This design was run with a modified .lib file in place of the original IHP SG13G2 PDK's. Gate delays, capacitances and power were changed (see the excerpt below), so these are not the results of the original IHP SG13G2. The PDK's .lef, .gds and wire RC files are unchanged.

### config.mk
export PLATFORM = ihp-sg13g2
export DESIGN_NAME = note_judge
export DESIGN_NICKNAME = d
export VERILOG_FILES = /design/src/rtl/note_judge.sv
export SDC_FILE = /design/constraint.sdc
export NUM_CORES = 1
export LEC_CHECK = 0
export BUFFER_PORTS_ARGS = -buffer_cell sg13g2_buf_2
export CAP_MARGIN = 30
export CORE_MARGIN = 20
export CORE_UTILIZATION = 30
export DETAILED_ROUTE_END_ITERATION = 10
export LIB_FILES = /design/modified/sg13g2_stdcell_typ_1p20V_25C.lib
export RECOVER_POWER = 50
export SLEW_MARGIN = 30
export SYNTH_ARGS = -nofsm -noshare
export SYNTH_HDL_FRONTEND = slang
export SYNTH_SLANG_ARGS = --single-unit
export TNS_END_PERCENT = 20
### constraint.sdc
create_clock -name clk -period 1.7 [get_ports clk]
set_input_delay 0.085 -clock clk [delete_from_list [all_inputs] [get_ports clk]]
set_output_delay 0.085 -clock clk [all_outputs]
set_load 0.005 [all_outputs]
### src/rtl/note_judge.sv
// Judges the hit-zone row of the falling-note matrix against synchronized key presses,
// producing per-lane hit/miss pulses plus saturating score, combo and max-combo counters.
module note_judge #(
    parameter int HIT_PTS = 10,
    parameter int SCORE_W = 16
) (
    input  logic               clk,
    input  logic               rst_n,
    input  logic               game_active,
    input  logic               row_tick,
    input  logic [3:0]         judge_row,
    input  logic [3:0]         keys,
    output logic [3:0]         hit_pulse,
    output logic [3:0]         miss_pulse,
    output logic [3:0]         lane_clear,
    output logic [SCORE_W-1:0] score,
    output logic [7:0]         combo,
    output logic [7:0]         max_combo
);

    localparam int SUM_W = SCORE_W + 8;

    typedef enum logic [1:0] {IDLE, PLAY, DONE} state_t;

    state_t             state;
    logic [3:0]         sync1, sync2, sync3, kedge;
    logic [3:0]         consumed;
    logic [3:0]         pending, hits, misses;
    logic [2:0]         hit_cnt;
    logic [SUM_W-1:0]   score_sum;
    logic [SCORE_W-1:0] score_next;
    logic [8:0]         combo_sum;
    logic [7:0]         combo_next, max_next;

    function automatic logic [2:0] popcount4(input logic [3:0] v);
        logic [2:0] cnt;
        cnt = '0;
        for (int i = 0; i < 4; i++) cnt = cnt + 3'(v[i]);
        return cnt;
    endfunction

    // NOTE: every register in a clocked block uses <= so all stages read pre-edge values;
    // with = the synchronizer would collapse into a single flop.
    always_ff @(posedge clk or negedge rst_n) begin
        if (!rst_n) begin
            sync1 <= '0;
            sync2 <= '0;
            sync3 <= '0;
            kedge <= '0;
        end else begin
            sync1 <= keys;
            sync2 <= sync1;
            sync3 <= sync2;
            kedge <= sync2 & ~sync3;
        end
    end

    // A key edge on the tick cycle still scores against the outgoing row.
    always_comb begin
        pending    = judge_row & ~consumed;
        hits       = kedge & pending;
        misses     = row_tick ? (pending & ~kedge) : 4'b0000;
        hit_cnt    = popcount4(hits);
        score_sum  = SUM_W'(score) + SUM_W'(HIT_PTS) * SUM_W'(hit_cnt);
        score_next = (|score_sum[SUM_W-1:SCORE_W]) ? {SCORE_W{1'b1}} : score_sum[SCORE_W-1:0];
        combo_sum  = {1'b0, combo} + {6'b000000, hit_cnt};
        if (|misses)
            combo_next = 8'd0;
        else if (combo_sum[8])
            combo_next = 8'hFF;
        else
            combo_next = combo_sum[7:0];
        max_next   = (combo_next > max_combo) ? combo_next : max_combo;
    end

    always_ff @(posedge clk or negedge rst_n) begin
        if (!rst_n) begin
            state      <= IDLE;
            hit_pulse  <= '0;
            miss_pulse <= '0;
            consumed   <= '0;
            score      <= '0;
            combo      <= '0;
            max_combo  <= '0;
        end else begin
            hit_pulse  <= '0;
            miss_pulse <= '0;
            case (state)
                IDLE, DONE: begin
                    if (game_active) begin
                        state     <= PLAY;
                        consumed  <= '0;
                        score     <= '0;
                        combo     <= '0;
                        max_combo <= '0;
                    end
                end
                PLAY: begin
                    // Leaving play abandons the open window: no misses, results frozen.
                    if (!game_active) begin
                        state    <= DONE;
                        consumed <= '0;
                    end else begin
                        hit_pulse  <= hits;
                        miss_pulse <= misses;
                        consumed   <= row_tick ? 4'b0000 : (consumed | hits);
                        score      <= score_next;
                        combo      <= combo_next;
                        max_combo  <= max_next;
                    end
                end
                default: state <= IDLE;
            endcase
        end
    end

    assign lane_clear = consumed;

endmodule

### ihp-sg13g2_excerpts/config.mk
# Excerpt of ihp-sg13g2/config.mk
# The design's config.mk overrides what is set with ?=.
export DONT_USE_CELLS += \
sg13g2_lgcp_1 \
sg13g2_sighold \
sg13g2_slgcp_1 \
sg13g2_dfrbp_2
export IO_PLACER_V ?= Metal2
export IO_PLACER_H ?= Metal3
export MIN_ROUTING_LAYER    ?= Metal2
export MAX_ROUTING_LAYER    ?= Metal5
### ihp-sg13g2_excerpts/tech.lef
# Excerpt of ihp-sg13g2/lef/sg13g2_tech.lef
LAYER Metal1
  TYPE ROUTING ;
  DIRECTION HORIZONTAL ;
  PITCH 0.42 ;
  WIDTH 0.16 ;
END Metal1
LAYER Metal2
  TYPE ROUTING ;
  DIRECTION VERTICAL ;
  PITCH 0.48 ;
  WIDTH 0.20 ;
END Metal2
LAYER Metal3
  TYPE ROUTING ;
  DIRECTION HORIZONTAL ;
  PITCH 0.42 ;
  WIDTH 0.20 ;
END Metal3
LAYER Metal4
  TYPE ROUTING ;
  DIRECTION VERTICAL ;
  PITCH 0.48 ;
  WIDTH 0.20 ;
END Metal4
LAYER Metal5
  TYPE ROUTING ;
  DIRECTION HORIZONTAL ;
  PITCH 0.42 ;
  WIDTH 0.20 ;
END Metal5
# Excerpt of ihp-sg13g2/lef/sg13g2_stdcell.lef
SITE CoreSite
  CLASS CORE ;
  SIZE 0.48 BY 3.78 ;
END CoreSite
### ihp-sg13g2_excerpts/setRC.tcl
# Excerpt of ihp-sg13g2/setRC.tcl
# kohm/um and pF/um, for estimates until the routed wires are extracted.
set_layer_rc -layer Metal2 -resistance 2.53519E-03 -capacitance 1.69121E-04
set_layer_rc -layer Metal3 -resistance 1.54329E-03 -capacitance 1.82832E-04
set_layer_rc -layer Metal4 -resistance 6.31424E-04 -capacitance 1.66454E-04
set_layer_rc -layer Metal5 -resistance 6.84051E-04 -capacitance 8.57431E-05
set_wire_rc -signal -resistance 2.07259E-03 -capacitance 1.73072E-04
set_wire_rc -clock -resistance 2.48603E-03 -capacitance 1.44812E-04
### ihp-sg13g2_excerpts/modified/cells.lib
/* modified .lib: these are not the original PDK's values */
/* Excerpt of the modified library that the flow read. It holds, for a selection of cell families,
   the type with the most total area after synthesis (run 1). It also covers part of the worst setup
   path after layout (run 1). Some of that path's arcs have their delay table, with only the index
   points near the path's slews and loads. Of an arc's conditions, only those that set its delay on
   the path are kept. The other tables are samples, cut to their first index points. Other cells,
   attributes and tables are omitted. */
/* /design/modified/sg13g2_stdcell_typ_1p20V_25C.lib (modified) */
library (sg13g2_stdcell_typ_1p20V_25C) {
  delay_model : table_lookup;
  capacitive_load_unit (1,pf);
  leakage_power_unit : "1pW";
  time_unit : "1ns";
  voltage_unit : "1V";
  nom_voltage : 1.2;
  power_lut_template (POWER_7x7ds1) {
    variable_1 : input_transition_time;
    variable_2 : total_output_net_capacitance;
  }
  lu_table_template (TIMING_DELAY_7x7ds1) {
    variable_1 : input_net_transition;
    variable_2 : total_output_net_capacitance;
  }
  power_lut_template (passive_POWER_7x1ds1) {
    variable_1 : input_transition_time;
  }
  cell (sg13g2_a21o_1) {
    area : 12.7008;
    pin (X) {
      direction : "output";
      function : "((A1*A2)+B1)";
      max_capacitance : 0.3;
      timing () {
        related_pin : "A2";
        timing_sense : positive_unate;
        timing_type : combinational;
        when : "!B1";
        cell_rise (TIMING_DELAY_7x7ds1) {
          index_1 ("0.174, 0.3294");
          index_2 ("0.001, 0.0234");
          values ( \
            "0.143593, 0.21642", \
            "0.180558, 0.255374" \
          );
        }
      }
    }
    pin (A1) {
      direction : "input";
      capacitance : 0.00334262;
      rise_capacitance : 0.00333328;
      fall_capacitance : 0.00335198;
    }
    pin (A2) {
      direction : "input";
      capacitance : 0.00345303;
      rise_capacitance : 0.00350721;
      fall_capacitance : 0.00339883;
    }
    pin (B1) {
      direction : "input";
      capacitance : 0.0032369;
      rise_capacitance : 0.00331603;
      fall_capacitance : 0.00315779;
    }
  }
  cell (sg13g2_a21oi_1) {
    area : 9.072;
    cell_leakage_power : 182.018;
    pin (Y) {
      direction : "output";
      function : "!((A1*A2)+B1)";
      max_capacitance : 0.3;
      internal_power () {
        related_pin : "B1";
        rise_power (POWER_7x7ds1) {
          index_1 ("0.0186, 0.0966");
          index_2 ("0.001, 0.0234, 0.039");
          values ( \
            "0.0014772, 0.00177194, 0.00174475", \
            "0.00143805, 0.00160801, 0.00163964" \
          );
        }
      }
    }
    pin (A1) {
      direction : "input";
      capacitance : 0.00370712;
      rise_capacitance : 0.00367268;
      fall_capacitance : 0.00374156;
    }
    pin (A2) {
      direction : "input";
      capacitance : 0.00375087;
      rise_capacitance : 0.00380786;
      fall_capacitance : 0.00369389;
    }
    pin (B1) {
      direction : "input";
      capacitance : 0.0035403;
      rise_capacitance : 0.00362702;
      fall_capacitance : 0.00345358;
    }
  }
  cell (sg13g2_and2_1) {
    area : 9.072;
    cell_leakage_power : 196.782;
    pin (X) {
      direction : "output";
      function : "(A*B)";
      max_capacitance : 0.3;
      timing () {
        related_pin : "B";
        timing_sense : positive_unate;
        timing_type : combinational;
        cell_fall (TIMING_DELAY_7x7ds1) {
          index_1 ("0.0186, 0.0966, 0.174");
          index_2 ("0.001, 0.0234, 0.039");
          values ( \
            "0.0632881, 0.121504, 0.157609", \
            "0.100287, 0.159668, 0.19592", \
            "0.124488, 0.185257, 0.221633" \
          );
        }
      }
    }
    pin (A) {
      direction : "input";
      capacitance : 0.0022883;
      rise_capacitance : 0.00228993;
      fall_capacitance : 0.00228667;
    }
    pin (B) {
      direction : "input";
      capacitance : 0.00228251;
      rise_capacitance : 0.00233055;
      fall_capacitance : 0.00223447;
    }
  }
  cell (sg13g2_buf_1) {
    area : 7.2576;
    cell_leakage_power : 155.547;
    pin (X) {
      direction : "output";
      function : "A";
      max_capacitance : 0.3;
    }
    pin (A) {
      direction : "input";
      capacitance : 0.00239919;
      rise_capacitance : 0.00243029;
      fall_capacitance : 0.00236809;
    }
  }
  cell (sg13g2_buf_2) {
    area : 9.072;
    pin (X) {
      direction : "output";
      function : "A";
      max_capacitance : 0.6;
      timing () {
        related_pin : "A";
        timing_sense : positive_unate;
        timing_type : combinational;
        cell_rise (TIMING_DELAY_7x7ds1) {
          index_1 ("0.0966, 0.174");
          index_2 ("0.001, 0.0468");
          values ( \
            "0.0635857, 0.112012", \
            "0.0800584, 0.129492" \
          );
        }
      }
    }
    pin (A) {
      direction : "input";
      capacitance : 0.00277642;
      rise_capacitance : 0.00282278;
      fall_capacitance : 0.00273005;
    }
  }
  cell (sg13g2_dfrbpq_1) {
    area : 48.9888;
    cell_leakage_power : 668.776;
    pin (Q) {
      direction : "output";
      function : "IQ";
      max_capacitance : 0.3;
      timing () {
        related_pin : "CLK";
        timing_sense : non_unate;
        timing_type : rising_edge;
        cell_rise (TIMING_DELAY_7x7ds1) {
          index_1 ("0.0186, 0.0966");
          index_2 ("0.001, 0.0234, 0.039");
          values ( \
            "0.109418, 0.155089, 0.18541", \
            "0.135718, 0.181791, 0.212194" \
          );
        }
      }
    }
    pin (CLK) {
      direction : "input";
      capacitance : 0.0034898;
      rise_capacitance : 0.00374138;
      fall_capacitance : 0.00319628;
      internal_power () {
        rise_power (passive_POWER_7x1ds1) {
          index_1 ("0.0186, 0.0966");
          values ( \
            "0.00938978, 0.00906142" \
          );
        }
      }
    }
    pin (D) {
      direction : "input";
      capacitance : 0.00178872;
      rise_capacitance : 0.00177601;
      fall_capacitance : 0.00180145;
    }
    pin (RESET_B) {
      direction : "input";
      capacitance : 0.00640919;
      rise_capacitance : 0.0064217;
      fall_capacitance : 0.00639876;
    }
    ff (IQ,IQN) {
      clear : "RESET_B'";
      clocked_on : "CLK";
      next_state : "D";
    }
  }
  cell (sg13g2_inv_1) {
    area : 5.4432;
    cell_leakage_power : 73.7137;
    pin (Y) {
      direction : "output";
      function : "!(A)";
      max_capacitance : 0.3;
      timing () {
        related_pin : "A";
        timing_sense : negative_unate;
        timing_type : combinational;
        cell_rise (TIMING_DELAY_7x7ds1) {
          index_1 ("0.0186, 0.0966, 0.174");
          index_2 ("0.001, 0.0234");
          values ( \
            "0.0141896, 0.0585789", \
            "0.027485, 0.0878915", \
            "0.0341269, 0.111111" \
          );
        }
      }
    }
    pin (A) {
      direction : "input";
      capacitance : 0.00298215;
      rise_capacitance : 0.00303597;
      fall_capacitance : 0.00292834;
    }
  }
  cell (sg13g2_mux2_1) {
    area : 18.144;
    cell_leakage_power : 214.315;
    pin (X) {
      direction : "output";
      function : "(!S*A0)+(S*A1)";
      max_capacitance : 0.3;
      timing () {
        related_pin : "A0";
        timing_sense : positive_unate;
        timing_type : combinational;
        cell_rise (TIMING_DELAY_7x7ds1) {
          index_1 ("0.0186, 0.0966");
          index_2 ("0.001, 0.0234");
          values ( \
            "0.0443246, 0.0839456", \
            "0.0642493, 0.104057" \
          );
        }
      }
    }
    pin (A0) {
      direction : "input";
      capacitance : 0.00300299;
      rise_capacitance : 0.00304885;
      fall_capacitance : 0.00295713;
    }
    pin (A1) {
      direction : "input";
      capacitance : 0.00311538;
      rise_capacitance : 0.00316105;
      fall_capacitance : 0.00306971;
    }
    pin (S) {
      direction : "input";
      capacitance : 0.00545433;
      rise_capacitance : 0.00550432;
      fall_capacitance : 0.00540435;
    }
  }
  cell (sg13g2_nand2_1) {
    area : 7.2576;
    cell_leakage_power : 62.5591;
    pin (Y) {
      direction : "output";
      function : "!(A*B)";
      max_capacitance : 0.3;
    }
    pin (A) {
      direction : "input";
      capacitance : 0.00268391;
      rise_capacitance : 0.00272271;
      fall_capacitance : 0.00264512;
    }
    pin (B) {
      direction : "input";
      capacitance : 0.00276965;
      rise_capacitance : 0.00287931;
      fall_capacitance : 0.00265999;
    }
  }
  cell (sg13g2_nand2_2) {
    area : 10.8864;
    pin (Y) {
      direction : "output";
      function : "!(A*B)";
      max_capacitance : 0.6;
      timing () {
        related_pin : "B";
        timing_sense : negative_unate;
        timing_type : combinational;
        cell_fall (TIMING_DELAY_7x7ds1) {
          index_1 ("0.0186, 0.0966");
          index_2 ("0.001, 0.0468");
          values ( \
            "0.0301858, 0.119867", \
            "0.0516199, 0.153138" \
          );
        }
      }
    }
    pin (A) {
      direction : "input";
      capacitance : 0.00520021;
      rise_capacitance : 0.00528632;
      fall_capacitance : 0.0051141;
    }
    pin (B) {
      direction : "input";
      capacitance : 0.00531321;
      rise_capacitance : 0.00553565;
      fall_capacitance : 0.00509077;
    }
  }
  cell (sg13g2_nor2_1) {
    area : 7.2576;
    cell_leakage_power : 67.168;
    pin (Y) {
      direction : "output";
      function : "!(A+B)";
      max_capacitance : 0.3;
      timing () {
        related_pin : "A";
        timing_sense : negative_unate;
        timing_type : combinational;
        cell_rise (TIMING_DELAY_7x7ds1) {
          index_1 ("0.0186, 0.0966, 0.174");
          index_2 ("0.001, 0.0234");
          values ( \
            "0.0239103, 0.0985627", \
            "0.037398, 0.116303", \
            "0.0447268, 0.131782" \
          );
        }
      }
      internal_power () {
        related_pin : "B";
        rise_power (POWER_7x7ds1) {
          index_1 ("0.0186, 0.0966, 0.174");
          index_2 ("0.001, 0.0234, 0.039");
          values ( \
            "0.0019538, 0.00231924, 0.00232143", \
            "0.00188083, 0.00209769, 0.00212875", \
            "0.00201561, 0.00207834, 0.00209499" \
          );
        }
      }
    }
    pin (A) {
      direction : "input";
      capacitance : 0.00264539;
      rise_capacitance : 0.0026206;
      fall_capacitance : 0.00267019;
    }
    pin (B) {
      direction : "input";
      capacitance : 0.00253958;
      rise_capacitance : 0.00260371;
      fall_capacitance : 0.00247545;
    }
  }
  cell (sg13g2_o21ai_1) {
    area : 9.072;
    cell_leakage_power : 183.628;
    pin (Y) {
      direction : "output";
      function : "!((A1+A2)*B1)";
      max_capacitance : 0.3;
      timing () {
        related_pin : "A2";
        timing_sense : negative_unate;
        timing_type : combinational;
        cell_fall (TIMING_DELAY_7x7ds1) {
          index_1 ("0.0186, 0.0966");
          index_2 ("0.001, 0.0234, 0.039");
          values ( \
            "0.0247731, 0.084214, 0.124652", \
            "0.0394163, 0.106307, 0.147267" \
          );
        }
      }
    }
    pin (A1) {
      direction : "input";
      capacitance : 0.00333783;
      rise_capacitance : 0.00342954;
      fall_capacitance : 0.00324613;
    }
    pin (A2) {
      direction : "input";
      capacitance : 0.00330719;
      rise_capacitance : 0.00349226;
      fall_capacitance : 0.00312212;
    }
    pin (B1) {
      direction : "input";
      capacitance : 0.00317753;
      rise_capacitance : 0.00326662;
      fall_capacitance : 0.00308844;
    }
  }
  cell (sg13g2_or2_1) {
    area : 9.072;
    cell_leakage_power : 163.151;
    pin (X) {
      direction : "output";
      function : "(A+B)";
      max_capacitance : 0.3;
    }
    pin (A) {
      direction : "input";
      capacitance : 0.00237;
      rise_capacitance : 0.00236093;
      fall_capacitance : 0.00237906;
    }
    pin (B) {
      direction : "input";
      capacitance : 0.00220524;
      rise_capacitance : 0.002255;
      fall_capacitance : 0.00215546;
    }
  }
  cell (sg13g2_or4_1) {
    area : 14.5152;
    pin (X) {
      direction : "output";
      function : "(A+B+C+D)";
      max_capacitance : 0.3;
      timing () {
        related_pin : "B";
        timing_sense : positive_unate;
        timing_type : combinational;
        cell_fall (TIMING_DELAY_7x7ds1) {
          index_1 ("0.0186, 0.0966, 0.174");
          index_2 ("0.001, 0.0234, 0.039");
          values ( \
            "0.116048, 0.171685, 0.198077", \
            "0.133025, 0.188762, 0.21527", \
            "0.1457, 0.201828, 0.228486" \
          );
        }
      }
    }
    pin (A) {
      direction : "input";
      capacitance : 0.00248434;
      rise_capacitance : 0.00249698;
      fall_capacitance : 0.00247169;
    }
    pin (B) {
      direction : "input";
      capacitance : 0.00239726;
      rise_capacitance : 0.00243096;
      fall_capacitance : 0.00236358;
    }
    pin (C) {
      direction : "input";
      capacitance : 0.00236581;
      rise_capacitance : 0.00241476;
      fall_capacitance : 0.00231688;
    }
    pin (D) {
      direction : "input";
      capacitance : 0.002287;
      rise_capacitance : 0.00238711;
      fall_capacitance : 0.00218689;
    }
  }
  cell (sg13g2_xnor2_1) {
    area : 14.5152;
    cell_leakage_power : 272.674;
    pin (Y) {
      direction : "output";
      function : "!(A^B)";
      max_capacitance : 0.3;
      timing () {
        related_pin : "A";
        timing_sense : non_unate;
        timing_type : combinational;
        cell_rise (TIMING_DELAY_7x7ds1) {
          index_1 ("0.0186, 0.0966");
          index_2 ("0.001, 0.0234");
          values ( \
            "0.0462367, 0.158453", \
            "0.0696471, 0.185796" \
          );
        }
      }
    }
    pin (A) {
      direction : "input";
      capacitance : 0.00562179;
      rise_capacitance : 0.00565498;
      fall_capacitance : 0.0055886;
    }
    pin (B) {
      direction : "input";
      capacitance : 0.00508831;
      rise_capacitance : 0.00510961;
      fall_capacitance : 0.00506701;
    }
  }
}
(results with the modified .lib)
### Word level (Yosys, flattened, before mapping)

Cells that the tools add are included.

| storage, ports and cells | value |
|---|---|
| register bits after elaboration | 62 |
| input port bits | 12 |
| output and inout port bits | 44 |
| word-level logic and storage cells | 65 |

| operators by class | value |
|---|---|
| add/sub/neg operators | 5 |
| multipliers | 1 |
| order comparisons | 1 |
| eq/ne operators | 6 |
| muxes and demuxes | 24 |
| bitwise gates (word level) | 8 |
| reduce and logical (&&, ||, !) cells | 9 |

Operators with widths:

| cell | count |
|---|---|
| 16-bit two-way mux | 3 |
| 8-bit two-way mux | 6 |
| 4-bit two-way mux | 8 |
| 16-bit one-hot mux with 2 select lines | 1 |
| 8-bit one-hot mux with 2 select lines | 2 |
| 16-bit by 7-bit adder with 17-bit output | 1 |
| 4-bit bitwise AND | 4 |
| 4-bit NOT | 3 |
| 8-bit by 3-bit adder with 9-bit output | 1 |
| 8-bit greater-than comparator | 1 |
| 2-bit != test, second input constant | 4 |
| 4-bit one-hot mux with 2 select lines | 1 |
| 8-bit OR reduction | 1 |
| 3-bit by 3-bit multiplier with 6-bit output, first input constant | 1 |
| 2-bit two-way mux | 2 |
| 4-bit bitwise OR | 1 |
| 2-bit one-hot mux with 2 select lines | 1 |
| 2-bit AND reduction | 2 |
| 4-bit AND reduction | 1 |
| 4-bit OR reduction | 1 |
| 2-bit by 1-bit adder with 3-bit output | 1 |
| 3-bit by 1-bit adder with 3-bit output | 1 |
| 3-bit AND reduction | 1 |
| 1-bit by 1-bit adder with 2-bit output | 1 |
| other kinds (5) | 5 |

### Longest topological paths before layout

Gate-level depths: netlist (run 1).

| depth | value |
|---|---|
| depth in word-level cells | 13 |
| mapped depth | 14 |
| gate-level depth less buffers | 11 |

### Worst setup path before layout (run 1)

OpenSTA, ideal clock, no wires.

| timing | value |
|---|---|
| path kind | register to register |
| start | register consumed[2] (netlist: lane_clear[2]) |
| end | register max_combo[0] |
| setup time | 84 ps |
| data arrival time | 1697 ps |
| data required time | 1616 ps |
| setup slack | -81 ps |
| cell stages (with the launch flop) | 13 |
| buffers on the path | 1 |
| period minus slack after synthesis | 1781 ps |
| cells stage by stage | dfrbpq_1 -> nand3b_1 -> buf_4 -> or4_1 -> a22oi_1 -> a21o_2 -> nand4_1 -> a21oi_1 -> a221oi_1 -> or4_1 -> a221oi_1 -> nand2_2 -> a21o_1 |

| on the way | value |
|---|---|
| cells in the longest elaborated chain, start to end | 11 |
| elaborated cells between the ends (all ways) | 17 |
| classes of those cells | add/sub: 3; order compare: 1; eq/ne: 1; mux: 6; bitwise: 4; reduce/logical: 2 |

Ends and longest elaborated chain:

| element | line | RTL |
|---|---|---|
| from (decl) | 27 | `logic [3:0] consumed;` |
| from (signal assigned) | 106 | `consumed <= row_tick ? 4'b0000 : (consumed \| hits);` |
| 4-bit NOT * | 60 | `pending = judge_row & ~consumed;` |
| 4-bit bitwise AND * | 60 |  |
| 4-bit bitwise AND | 61 | `hits = kedge & pending;` |
| 2-bit by 1-bit adder with 3-bit output | 38 | `for (int i = 0; i < 4; i++) cnt = cnt + 3'(v[i]);` |
| 3-bit by 1-bit adder with 3-bit output | 38 |  |
| 8-bit by 3-bit adder with 9-bit output | 66 | `combo_sum = {1'b0, combo} + {6'b000000, hit_cnt};` |
| 8-bit two-way mux | 69 | `else if (combo_sum[8])` |
| 8-bit two-way mux * | 67 | `if (\|misses)` |
| 8-bit greater-than comparator or 8-bit two-way mux (tied branches) | 73 | `max_next = (combo_next > max_combo) ? combo_next : max_combo;` |
| 2-bit != test (no line) or 8-bit two-way mux (tied branches) | - |  |
| 4-bit AND reduction (no line) or 8-bit one-hot mux with 2 select lines (tied branches) | - |  |
| to (signal assigned) | 109 | `max_combo <= max_next;` |
| to (decl) | 18 | `output logic [7:0] max_combo` |

Every way passes the cells marked *; elsewhere a longest branch is shown, timed or not. The select of a mux whose other input is x is not followed.
A chain may end at the register's enable or synchronous reset.

### Final worst setup path (run 1)

| timing | value |
|---|---|
| start | register kedge[0] |
| end | register max_combo[2] |

| on the way | value |
|---|---|
| cells in the longest elaborated chain, start to end | 10 |
| elaborated cells between the ends (all ways) | 17 |
| classes of those cells | add/sub: 4; order compare: 1; eq/ne: 1; mux: 6; bitwise: 3; reduce/logical: 2 |

Ends and longest elaborated chain:

| element | line | RTL |
|---|---|---|
| from (decl) | 26 | `logic [3:0] sync1, sync2, sync3, kedge;` |
| from (signal assigned) | 54 | `kedge <= sync2 & ~sync3;` |
| 4-bit bitwise AND | 61 |  |
| 1-bit by 1-bit adder with 2-bit output | 38 |  |
| 2-bit by 1-bit adder with 3-bit output | 38 |  |
| 3-bit by 1-bit adder with 3-bit output | 38 |  |
| 8-bit by 3-bit adder with 9-bit output | 66 |  |
| 8-bit two-way mux | 69 |  |
| 8-bit two-way mux * | 67 |  |
| 8-bit greater-than comparator or 8-bit two-way mux (tied branches) | 73 |  |
| 2-bit != test (no line) or 8-bit two-way mux (tied branches) | - |  |
| 4-bit AND reduction (no line) or 8-bit one-hot mux with 2 select lines (tied branches) | - |  |

Marks and branches as above.

### The excerpt's cells in the synthesized netlist (run 1)

Instances and area:

| library cell | count | area of all instances (µm²) |
|---|---|---|
| dfrbpq_1 | 62 | 3037.3 |
| a21oi_1 | 35 | 317.5 |
| nor2_1 | 40 | 290.3 |
| o21ai_1 | 30 | 272.2 |
| a21o_1 | 21 | 266.7 |
| and2_1 | 26 | 235.9 |
| nand2_1 | 27 | 196.0 |
| inv_1 | 23 | 125.2 |
| buf_1 | 14 | 101.6 |
| mux2_1 | 4 | 72.6 |
| or2_1 | 7 | 63.5 |
| xnor2_1 | 4 | 58.1 |
| or4_1 | 3 | 43.5 |
| buf_2 | 2 | 18.1 |
| nand2_2 | 1 | 10.9 |
| types not in the excerpt (17) | 107 | 1178.7 |
| all cells | 406 | 6288.0 |

### Cell delays on the worst setup path of the routed design (run 1)

With extracted wires. A load is pins plus wire; the timer also models wire resistance, so a delay can differ from the table's value at that load.

| launch | value |
|---|---|
| path kind | register to register |
| clock arrival at the launching flip-flop | 0.1906 ns |

Arc by arc:

| library cell | arc | edges | wire delay to the input (ns) | input slew (ns) | fanout | load (pF) | cell delay (ns) |
|---|---|---|---|---|---|---|---|
| dfrbpq_1 | CLK -> Q | rise -> rise | 0.0000 | 0.0159 | 3 | 0.0118 | 0.1305 |
| nand3b_1 | B -> Y | rise -> fall | 0.0001 | 0.0399 | 2 | 0.0108 | 0.1115 |
| buf_2 | A -> X | fall -> fall | 0.0002 | 0.1015 | 5 | 0.0286 | 0.0928 |
| buf_8 | A -> X | fall -> fall | 0.0002 | 0.0388 | 5 | 0.0206 | 0.0541 |
| a21oi_1 | A2 -> Y | fall -> rise | 0.0001 | 0.0161 | 1 | 0.0046 | 0.0757 |
| o21ai_1 | A2 -> Y | rise -> fall | 0.0000 | 0.0667 | 1 | 0.0078 | 0.0531 |
| a221oi_1 | B1 -> Y | fall -> rise | 0.0001 | 0.0406 | 2 | 0.0116 | 0.2002 |
| a21o_1 | A2 -> X | rise -> rise | 0.0001 | 0.2070 | 2 | 0.0158 | 0.1997 |
| nand2_2 | B -> Y | rise -> fall | 0.0003 | 0.0788 | 2 | 0.0065 | 0.0586 |
| and2_1 | B -> X | fall -> fall | 0.0000 | 0.0331 | 1 | 0.0036 | 0.0770 |
| or4_1 | B -> X | fall -> fall | 0.0000 | 0.0234 | 1 | 0.0066 | 0.1310 |
| a221oi_1 | B2 -> Y | fall -> rise | 0.0001 | 0.0331 | 1 | 0.0042 | 0.1431 |
| buf_2 | A -> X | rise -> rise | 0.0000 | 0.1223 | 2 | 0.0180 | 0.0870 |
| nand2_2 | B -> Y | rise -> fall | 0.0001 | 0.0338 | 2 | 0.0093 | 0.0510 |
| buf_1 | A -> X | fall -> fall | 0.0001 | 0.0508 | 3 | 0.0149 | 0.0685 |
| a21o_1 | A2 -> X | fall -> fall | 0.0002 | 0.0374 | 1 | 0.0044 | 0.1190 |

| end of the path | value |
|---|---|
| data arrival time | 1.8450 ns |
| data required time | 1.8099 ns |
| setup slack | -0.0351 ns |

(results with the modified .lib)
==> flow_metrics.tcl, run 1 <==
set metrics [dict create \
    cts_max_level 4 \
    wl_metal2_um 7302 \
    tapCellCount 0 \
    synth_seq_cells 62 \
    grt_pass1_vias 3445 \
    place_hpwl_um 10910 \
    root_buffer "buf_8" \
    first_pass_iters 4 \
    max_freq_mhz 576.3 \
    cp.required_ns 1.81 \
    ir_worst_vdd_mv 3.100 \
    vias_per_cell 6.330 \
    skew_ns 0.005904 \
    layout-drive-gt1-share_pct 17.78 \
    dr_total_vias 3418 \
    layout_commonest_cell "buf_2" \
    grt_setup_unrepaired "true" \
    pre_cts_slack_ns -0.06199 \
    highest_layer "Metal4" \
    setup_slack_ns -0.03508 \
    antenna_found_initial 0 \
    row_count 37 \
    finalSetupViolations 7 \
    synthMuxAreaShare_pct 1.154 \
    yosysUniqueCellTypes 32 \
    synth_compound_area_share_pct 18.80 \
    final_max_slew_viol_count 0 \
    synth_comb_area_leader "simple AND/OR/NAND/NOR gates" \
    hp-class "input pin to register" \
    portBuffers 55 \
    power.total_w 0.003798 \
    worstSetupPathType "register to register" \
    place_congestion 0.5026 \
    drv_fanout 1 \
    yosys.area.top_type_share_pct 48.30 \
    fin_crit_sh_pct 102.1 \
    wl_metal4_um 629 \
    die_h_um 184.8 \
    tritoncts "built" \
    cts-buffers-inserted 17 \
    worst_pin_slew_ns 0.3229 \
    core-area_mm2 0.02021 \
    synth-simple-area-share_pct 25.54 \
    drt_iter0_drc 187 \
    clkSlewWorstSetupHoldPaths_ns 0.02 \
    hold_violations 0 \
    grtUsageTotal_pct 5.694 \
    io_pins 56 \
    syn_inst 406 \
    cp-start-kind "register" \
    drt-total-wl_um 14070 \
    synth_flop_cell "dfrbpq_1" \
    route.metal3.wl_um 6133 \
    ys_seq_area_share_pct 48.30 \
    grt_max_degree 17 \
    ys_top_cells_by_area "dfrbpq_1 48%, a21oi_1 5.0%, nor2_1 4.6%" \
    syn-num-nets 418 \
    drc_errors 0 \
    dieArea_mm2 0.03415 \
    nets 552 \
    final_cell_mix "63 x buf_2, 62 x dfrbpq_1, 62 x buf_1" \
    wl_per_cell_um 26.05 \
    crit_path_end_kind "register" \
    violations "max-fanout violations, negative setup slack" \
    status "finished, violations left" \
    die_x_um 184.8 \
    cap_viol_max_count 0 \
    grt_pass1_wl_um 22190 \
    crit_fanout 5 \
    arrival_ns 1.85 \
    maxSlewHeadroom_pct 87.12 \
    synth_xor_area_share_pct 1.847 \
    yosysWarnings 1 \
    syn2layout_area_growth_pct 29.00 \
    cts.sinks 62 \
    clock_path_buffers 2 \
    clock_latency_ns 0.19 \
    insertedDiodeCount 0 \
    leakagePower_nw 1297 \
    yosys.area.top_type "dfrbpq_1" \
    start_util_pct 31.12 \
    antenna_left 0 \
    min_period_ns 1.735 \
    overflow 0 \
    syn_area_mm2 0.006289 \
    synth.avg_cell_area_um2 15.49 \
    pwr_density_cell_mw_per_mm2 468.2 \
]
## sequential cells by signal, summed over array words and instances (netlist names)
name and flops:
sync2 4, state 2, combo 8, sync3 4
hit_pulse 4, kedge 4, score 16, sync1 4
lane_clear 4, miss_pulse 4, max_combo 8
## layout make-up
| cell class | count | area [um2] |
|---|---|---|
| repair buffers | 133 | 1165 |
| clock buffers | 19 | 778.4 |
| fillers | 1267 | 12090 |
| flip-flops and latches | 62 | 3037 |
| inverters | 23 | 125.2 |
| multi-input cells | 303 | 3006 |
## final timing paths
kind,from,end,slack [ns],depth (start not counted)
max in group asynchronous,rst_n,hit_pulse[3],1.04,4
min reg2reg,sync1[3],sync2[3],0.13,0
min in group asynchronous,rst_n,score[12],0.12,1
max reg2reg,kedge[0],max_combo[2],-0.04,15
max,kedge[0],max_combo[2],-0.04,15
min,row_tick,miss_pulse[2],0.06,2
## timing repair
item                                    4_1_cts  5_1_grt
gates resized for setup                       3       18
endpoints found under the setup margin       12       23
gates cloned                                  0        0
hold buffers                                  5        0
pin swaps                                     9       12
setup buffers                                 6        4
hold endpoints to repair                      5        0
## through the flow
stage          setup TNS (ns)  hold slack [ns]  cell area [um2]  cells  util, %
2_1_floorplan         -0.5675           0.1076             6289    406        -
3_3_place_gp         -0.03210           0.1294             7129    506    35.28
3_5_place_dp          -0.4416           0.1308             7129    506    35.28
4_1_cts                     0          0.04546             8049    536    39.83
5_1_grt               -0.8240          0.04575             8112    540    40.15
6_report              -0.1947          0.05521             8112    540    40.15
## critical path, stage by stage (launching register included)
cell and delay [ns]:
dfrbpq_1 0.13, nand3b_1 0.11, buf_2 0.09, buf_8 0.05
a21oi_1 0.08, o21ai_1 0.05, a221oi_1 0.20, a21o_1 0.20
nand2_2 0.06, and2_1 0.08, or4_1 0.13, a221oi_1 0.14
buf_2 0.09, nand2_2 0.05, buf_1 0.07, a21o_1 0.12
## per-layer routing
layer   vias up  global-route usage [%]
Metal5        -                       0
Metal4        0                  0.1594
Metal3       99                   8.757
Metal2     1580                   14.55
Metal1     1739                       -
## where the power goes
group	total, W	internal [W]	switching, W
clock	0.00170	0.00111	0.000589
sequential	0.00177	0.00174	0.0000287
combinational	0.000335	0.000118	0.000216
total	0.00380	0.00296	0.000834
## kinds of logic (layout without fill, tap and decap cells)
logic type | after synthesis | after routing
xor gates and xnor gates | 8 | 8
DFF | 62 | 62
muxes | 4 | 4
and+or+nand+nor | 178 | 178
buffers and inverters | 41 | 175
AOI/OAI and AO/OA | 113 | 113
## cell usage after synthesis, types with 7 or more instances
master / instances
nor2_1: 40
nand2b_1: 7
and2_1: 26
buf_1: 14
nor3_1: 14
a21oi_1: 35
a22oi_1: 18
nand2_1: 27
a21o_1: 21
inv_1: 23
a221oi_1: 7
o21ai_1: 30
nor2b_1: 13
nand3_1: 12
or2_1: 7
dfrbpq_1: 62
Power figures use the tool's default switching activity.
==> inputs of run 2 (changes only) <==
- PLACE_DENSITY: unset -> 0.46
(results with the modified .lib)
==> run 2 against run 1 <==
Net effect:
- critical path type unchanged
- highest routed layer is now Metal5
- cell count rose by 3.5%
- clock skew rose by 0.0040 ns
- wire length rose by 3.1%
- the run still ends with max-fanout violations, negative setup slack unresolved
- sequential share of layout area fell by 0.64 points
- largest cell class unchanged
- via count fell by 1.4%
==> flow_metrics.tcl, run 2 (synthesized netlist as in run 1, its figures left out) <==
set metrics [dict create \
    cts_max_level 4 \
    place_hpwl_um 11230 \
    use_metal3_pct 9.872 \
    insertedDiodeCount 0 \
    dieArea_mm2 0.03415 \
    antenna_left 0 \
    maxSlewHeadroom_pct 86.30 \
    crit_path_end_kind "register" \
    final_max_slew_viol_count 0 \
    skew_ns 0.009924 \
    crit_fanout 7 \
    wl_per_cell_um 25.95 \
    largest_reg_flops 16 \
    ir_worst_vdd_mv 9.617 \
    io_pins 56 \
    final_cell_mix "78 x buf_1, 66 x buf_2, 61 x dfrbpq_1" \
    cp_common_cell "buf_2" \
    hold_violations 0 \
    hp-class "input pin to register" \
    metal4_usage_pct 0 \
    root_buffer "buf_8" \
    pwr_density_cell_mw_per_mm2 462.2 \
    worstSetupPathType "register to register" \
    cts.sinks 62 \
    dp_cells 516 \
    violations "max-fanout violations, negative setup slack" \
    drt_iter0_drc 169 \
    use_metal2_pct 14.12 \
    die_h_um 184.8 \
    max_stage_delay_ns 0.15 \
    row_count 37 \
    setup_slack_ns -0.03834 \
    dr_total_vias 3371 \
    die_x_um 184.8 \
    top_regs "score: 16 flops, combo: 8 flops, max_combo: 8 flops" \
    layout-drive-gt1-share_pct 17.89 \
    busiest_layer "Metal2" \
    crit_chain "nand3b_1 > buf_2 > or4_1 > a22oi_1 > buf_2 > a21o_2 > and3_2 > buf_2 > a21oi_2 > a22oi_1 > a221oi_1 > a221oi_1 > buf_1 > nand2_2 > buf_8 > a21o_1" \
    first_pass_iters 5 \
    drt-total-wl_um 14510 \
    grtUsageTotal_pct 5.883 \
    vias_per_cell 6.030 \
    finalSetupViolations 7 \
    grt_setup_unrepaired "true" \
    clock_latency_ns 0.20 \
    grt_pass1_vias 3476 \
    grt_max_degree 17 \
    start_util_pct 31.12 \
    cap_viol_max_count 0 \
    min_period_ns 1.738 \
    worst_pin_slew_ns 0.3434 \
    portBuffers 55 \
    cp-start-kind "register" \
    drc_errors 0 \
    drv_fanout 1 \
    final_cells 559 \
    arrival_ns 1.85 \
    core-area_mm2 0.02021 \
    cp.required_ns 1.81 \
    clkSlewWorstSetupHoldPaths_ns 0.02 \
    cts-buffers-inserted 17 \
    tapCellCount 0 \
    clock_path_buffers 2 \
    grt_pass1_wl_um 22480 \
    slowest_stage "and3_2" \
    syn2layout_area_growth_pct 31.33 \
    fin_setup_tns_ns -0.2599 \
    largest-register "score" \
    power.total_w 0.003817 \
    tritoncts "built" \
    overflow 0 \
    place_congestion 0.4927 \
    nets 571 \
    max_freq_mhz 575.3 \
    leakagePower_nw 1277 \
    status "finished, violations left" \
    fin_crit_sh_pct 102.3 \
    layout_commonest_cell "buf_1" \
    antenna_found_initial 0 \
]
[run 2: cell count changes in the layout (fill, tap and decap cells not counted)]
cell | before | now
nand2_2 | 4 | 2
nor3_1 | 14 | 13
buf_2 | 63 | 66
nor3_2 | 0 | 1
nand2_1 | 24 | 26
buf_1 | 62 | 78
and2_2 | 0 | 1
and2_1 | 26 | 25
dfrbpq_2 | 0 | 1
dfrbpq_1 | 62 | 61
[run 2: where the power goes]
part,total (W),internal [W],switching (W)
Clock,0.00171,0.00111,0.000603
Combinational,0.000338,0.000120,0.000219
Sequential,0.00177,0.00174,0.0000300
[run 2: path summary, 6_finish.rpt]
check                                   start            end  slack, ns  depth (start not counted)
worst max-delay path            lane_clear[3]   max_combo[2]      -0.04                         16
worst min-delay path                 row_tick  miss_pulse[3]       0.04                          2
worst max register to register  lane_clear[3]   max_combo[2]      -0.04                         16
worst min register to register       sync1[0]       sync2[0]       0.13                          0
max in group asynchronous               rst_n       sync3[2]       1.19                          3
min in group asynchronous               rst_n       state[1]       0.14                          1
[run 2: through the flow]
step | utilization, % | setup WS (ns) | hold slack [ns] | instance area, um2
final | 40.87 | -0.03834 | 0.04450 | 8259
after global routing | 40.87 | -0.1819 | 0.01349 | 8259
after CTS | 40.29 | 0.0002183 | 0.02022 | 8141
after detailed placement | 35.67 | -0.08799 | 0.1287 | 7209
after global placement | 35.67 | -0.02254 | 0.1288 | 7209
after floorplan | - | -0.08107 | 0.1076 | 6289
[run 2: layout make-up]
| type | instances | area, um2 |
|---|---|---|
| Timing Repair Buffer | 152 | 1308 |
| Clock buffer | 19 | 778.4 |
| Inverter | 23 | 125.2 |
| Sequential cell | 62 | 3039 |
| Fill cell | 1284 | 11950 |
| Multi-Input combinational cell | 303 | 3008 |
[run 2: what timing repair did]
action | 4_1_cts | 5_1_grt
hold endpoints to repair | 5 | 0
setup buffers | 9 | 11
setup endpoints to repair | 7 | 23
hold buffers | 5 | 0
pin swaps | 5 | 14
resized for setup | 1 | 13
[run 2: critical path: cells and delay by family, from the launching register on]
kind	cells	cell delay, ns
AO/OA/AOI/OAI	7	0.75
AND/OR/NAND/NOR	4	0.44
buffers and inverters	5	0.34
flip-flops	1	0.12
[run 2: per-layer routing]
metal   up-vias  wire, um
Metal1     1786         -
Metal2     1522      7793
Metal4        2       256
Metal3       61      6445
Metal5        -        10
==> inputs of run 3 (changes only) <==
- CTS_BUF_LIST: unset -> sg13g2_buf_8
(results with the modified .lib)
==> run 3 against run 2 <==
Net effect:
- the run still ends with max-fanout violations, negative setup slack unresolved
- cell area down 4.8%
- via count up 0.27%
- non-clock buffer count down 1
- total power down 18%
- combinational power about the same
- sequential cell count unchanged
- cell count down 0.18%
- register-to-register slack better by 0.03 ns
- largest cell class unchanged
==> flow_metrics.tcl, run 3 (synthesized netlist as in run 1, its figures left out) <==
set metrics [dict create \
    layout_commonest_cell "buf_1" \
    insertedDiodeCount 0 \
    tapCellCount 0 \
    clock_latency_ns 0.15 \
    crit_fanout 7 \
    critPathBufInv 5 \
    cp-start-kind "register" \
    grtUsageTotal_pct 5.836 \
    place_congestion 0.4927 \
    antenna_found_initial 0 \
    worst_pin_slew_ns 0.3563 \
    grt_pass1_vias 3470 \
    die_x_um 184.8 \
    r2r.worst_path.cells 16 \
    clkPwrFrac_pct 33.0 \
    overflow 0 \
    drc_errors 0 \
    start_util_pct 31.12 \
    antenna_left 0 \
    path_depth 16 \
    hold_violations 0 \
    syn2layout_area_growth_pct 25.07 \
    largest_reg_flops 16 \
    drt_iter0_drc 159 \
    power.total_w 0.003146 \
    layout-drive-gt1-share_pct 14.52 \
    fin_setup_tns_ns -0.05394 \
    top_regs "score: 16 flops, combo: 8 flops, max_combo: 8 flops" \
    crit_path_end_kind "register" \
    largest-register "score" \
    skew_ns 0.006441 \
    final_cell_mix "95 x buf_1, 61 x dfrbpq_1, 47 x buf_2" \
    root_buffer "buf_8" \
    cp.required_ns 1.77 \
    crit_family "compound AO/OA/AOI/OAI gates" \
    cap_viol_max_count 0 \
    max_stage_delay_ns 0.18 \
    violations "max-fanout violations, negative setup slack" \
    status "finished, violations left" \
    dr_total_vias 3380 \
    core-area_mm2 0.02021 \
    leakagePower_nw 1301 \
    tritoncts "built" \
    slowest_stage "a221oi_1" \
    drv_fanout 1 \
    reg2reg_from "lane_clear[3]" \
    die_h_um 184.8 \
    final_max_slew_viol_count 0 \
    whs_path_depth 2 \
    maxSlewHeadroom_pct 85.79 \
    fill_cells 1309 \
    max_freq_mhz 585.3 \
    min_from "game_active" \
    min_period_ns 1.709 \
    crit_chain "nand3b_1 > buf_1 > or4_1 > a22oi_1 > buf_2 > a21o_2 > nand4_1 > buf_2 > a21oi_1 > a221oi_1 > or4_1 > a221oi_1 > buf_1 > nand2_2 > buf_8 > a21o_1" \
    seq_power_share_pct 56.2 \
    pwr_density_cell_mw_per_mm2 400.0 \
    cts.sinks 62 \
    r2r-end "max_combo[2]" \
    row_count 37 \
    hold_path_end "state[1]" \
    grt_pass1_wl_um 22350 \
    dieArea_mm2 0.03415 \
    p_sw_share_pct 22.94 \
    arrival_ns 1.77 \
    wl_per_cell_um 25.87 \
    r2r_setup_slack_ns -0.009 \
    wl_metal2_um 7708 \
    intPower_w 0.002423 \
    worstSetupPathType "register to register" \
    multi_input_area_mm2 0.003008 \
    grt_setup_unrepaired "true" \
    ir_worst_vdd_mv 3.294 \
    hp-class "input pin to register" \
    highest_layer "Metal4" \
    dp_cells 516 \
    nets 570 \
    setup_slack_ns -0.008525 \
    first_pass_iters 4 \
    io_pins 56 \
    portBuffers 55 \
    place_hpwl_um 11230 \
    fin_crit_sh_pct 100.5 \
    finalSetupViolations 7 \
    p_switching_w 0.0007218 \
    startpoint "lane_clear[3]" \
    register_area_mm2 0.003039 \
    grt_max_degree 17 \
    combPwrFrac_pct 10.8 \
    clock_path_buffers 2 \
    final_cells 558 \
    route.metal3.wl_um 6525 \
    clkSlewWorstSetupHoldPaths_ns 0.02 \
    cts-buffers-inserted 17 \
    vias_per_cell 6.057 \
    wl_metal4_um 200 \
    cts_max_level 4 \
    drt-total-wl_um 14430 \
]
run 3: stage by stage:
step / cell area (um2) / utilization [%] / worst slack [ns] / hold slack [ns]
2_1_floorplan: 6289 / - / -0.08107 / 0.1076
3_3_place_gp: 7209 / 35.67 / -0.02254 / 0.1288
3_5_place_dp: 7209 / 35.67 / -0.08799 / 0.1287
4_1_cts: 7751 / 38.36 / 0.001338 / 0.02979
5_1_grt: 7865 / 38.92 / -0.1279 / 0.02649
6_report: 7865 / 38.92 / -0.008525 / 0.04007
run 3: power groups by stage:
stage                     clock network, W  registers [W]  logic (W)
final                              0.00104        0.00177   0.000341
after CTS                          0.00106        0.00177   0.000337
after detailed placement                 0        0.00178   0.000326
after global placement                   0        0.00178   0.000326
after global routing               0.00112        0.00177   0.000386
after floorplan                          0        0.00178   0.000171
run 3: layout make-up:
class | count | area share, %
sequential | 62 | 38.64
multi-input combinational | 303 | 38.25
timing repair buffer | 151 | 16.29
clock buffer | 17 | 5.098
inverter | 23 | 1.592
clock inverter | 2 | 0.1384
run 3: what timing repair did:
item                                    CTS  global route
endpoints found under the setup margin    7            23
resized for setup                         1            15
pin swaps                                 4            14
cloned                                    0             0
hold endpoints to repair                  4             0
hold buffers                              4             0
setup buffers                             8            11
run 3: metal layers:
metal   vias to the layer above  global-route usage [%]
Metal1                     1788                       -
Metal2                     1548                   13.87
Metal3                       44                   9.903
Metal4                        0                       0
Metal5                        -                       0
run 3: worst reg2reg max path: cells and delay by family (launching register included):
family          cells  stage delay (ns)
flops               1             0.12
simple gates        5             0.48
buf+inv             5             0.36
compound gates      6             0.66
run 3: worst max-delay path by stage:
stage,end,slack (ns)
detailed placement,max_combo[1],-0.09
CTS,max_combo[4],0.001
finish,max_combo[2],-0.009
floorplan,max_combo[0],-0.08
global route,max_combo[0],-0.13
global placement,max_combo[5],-0.02
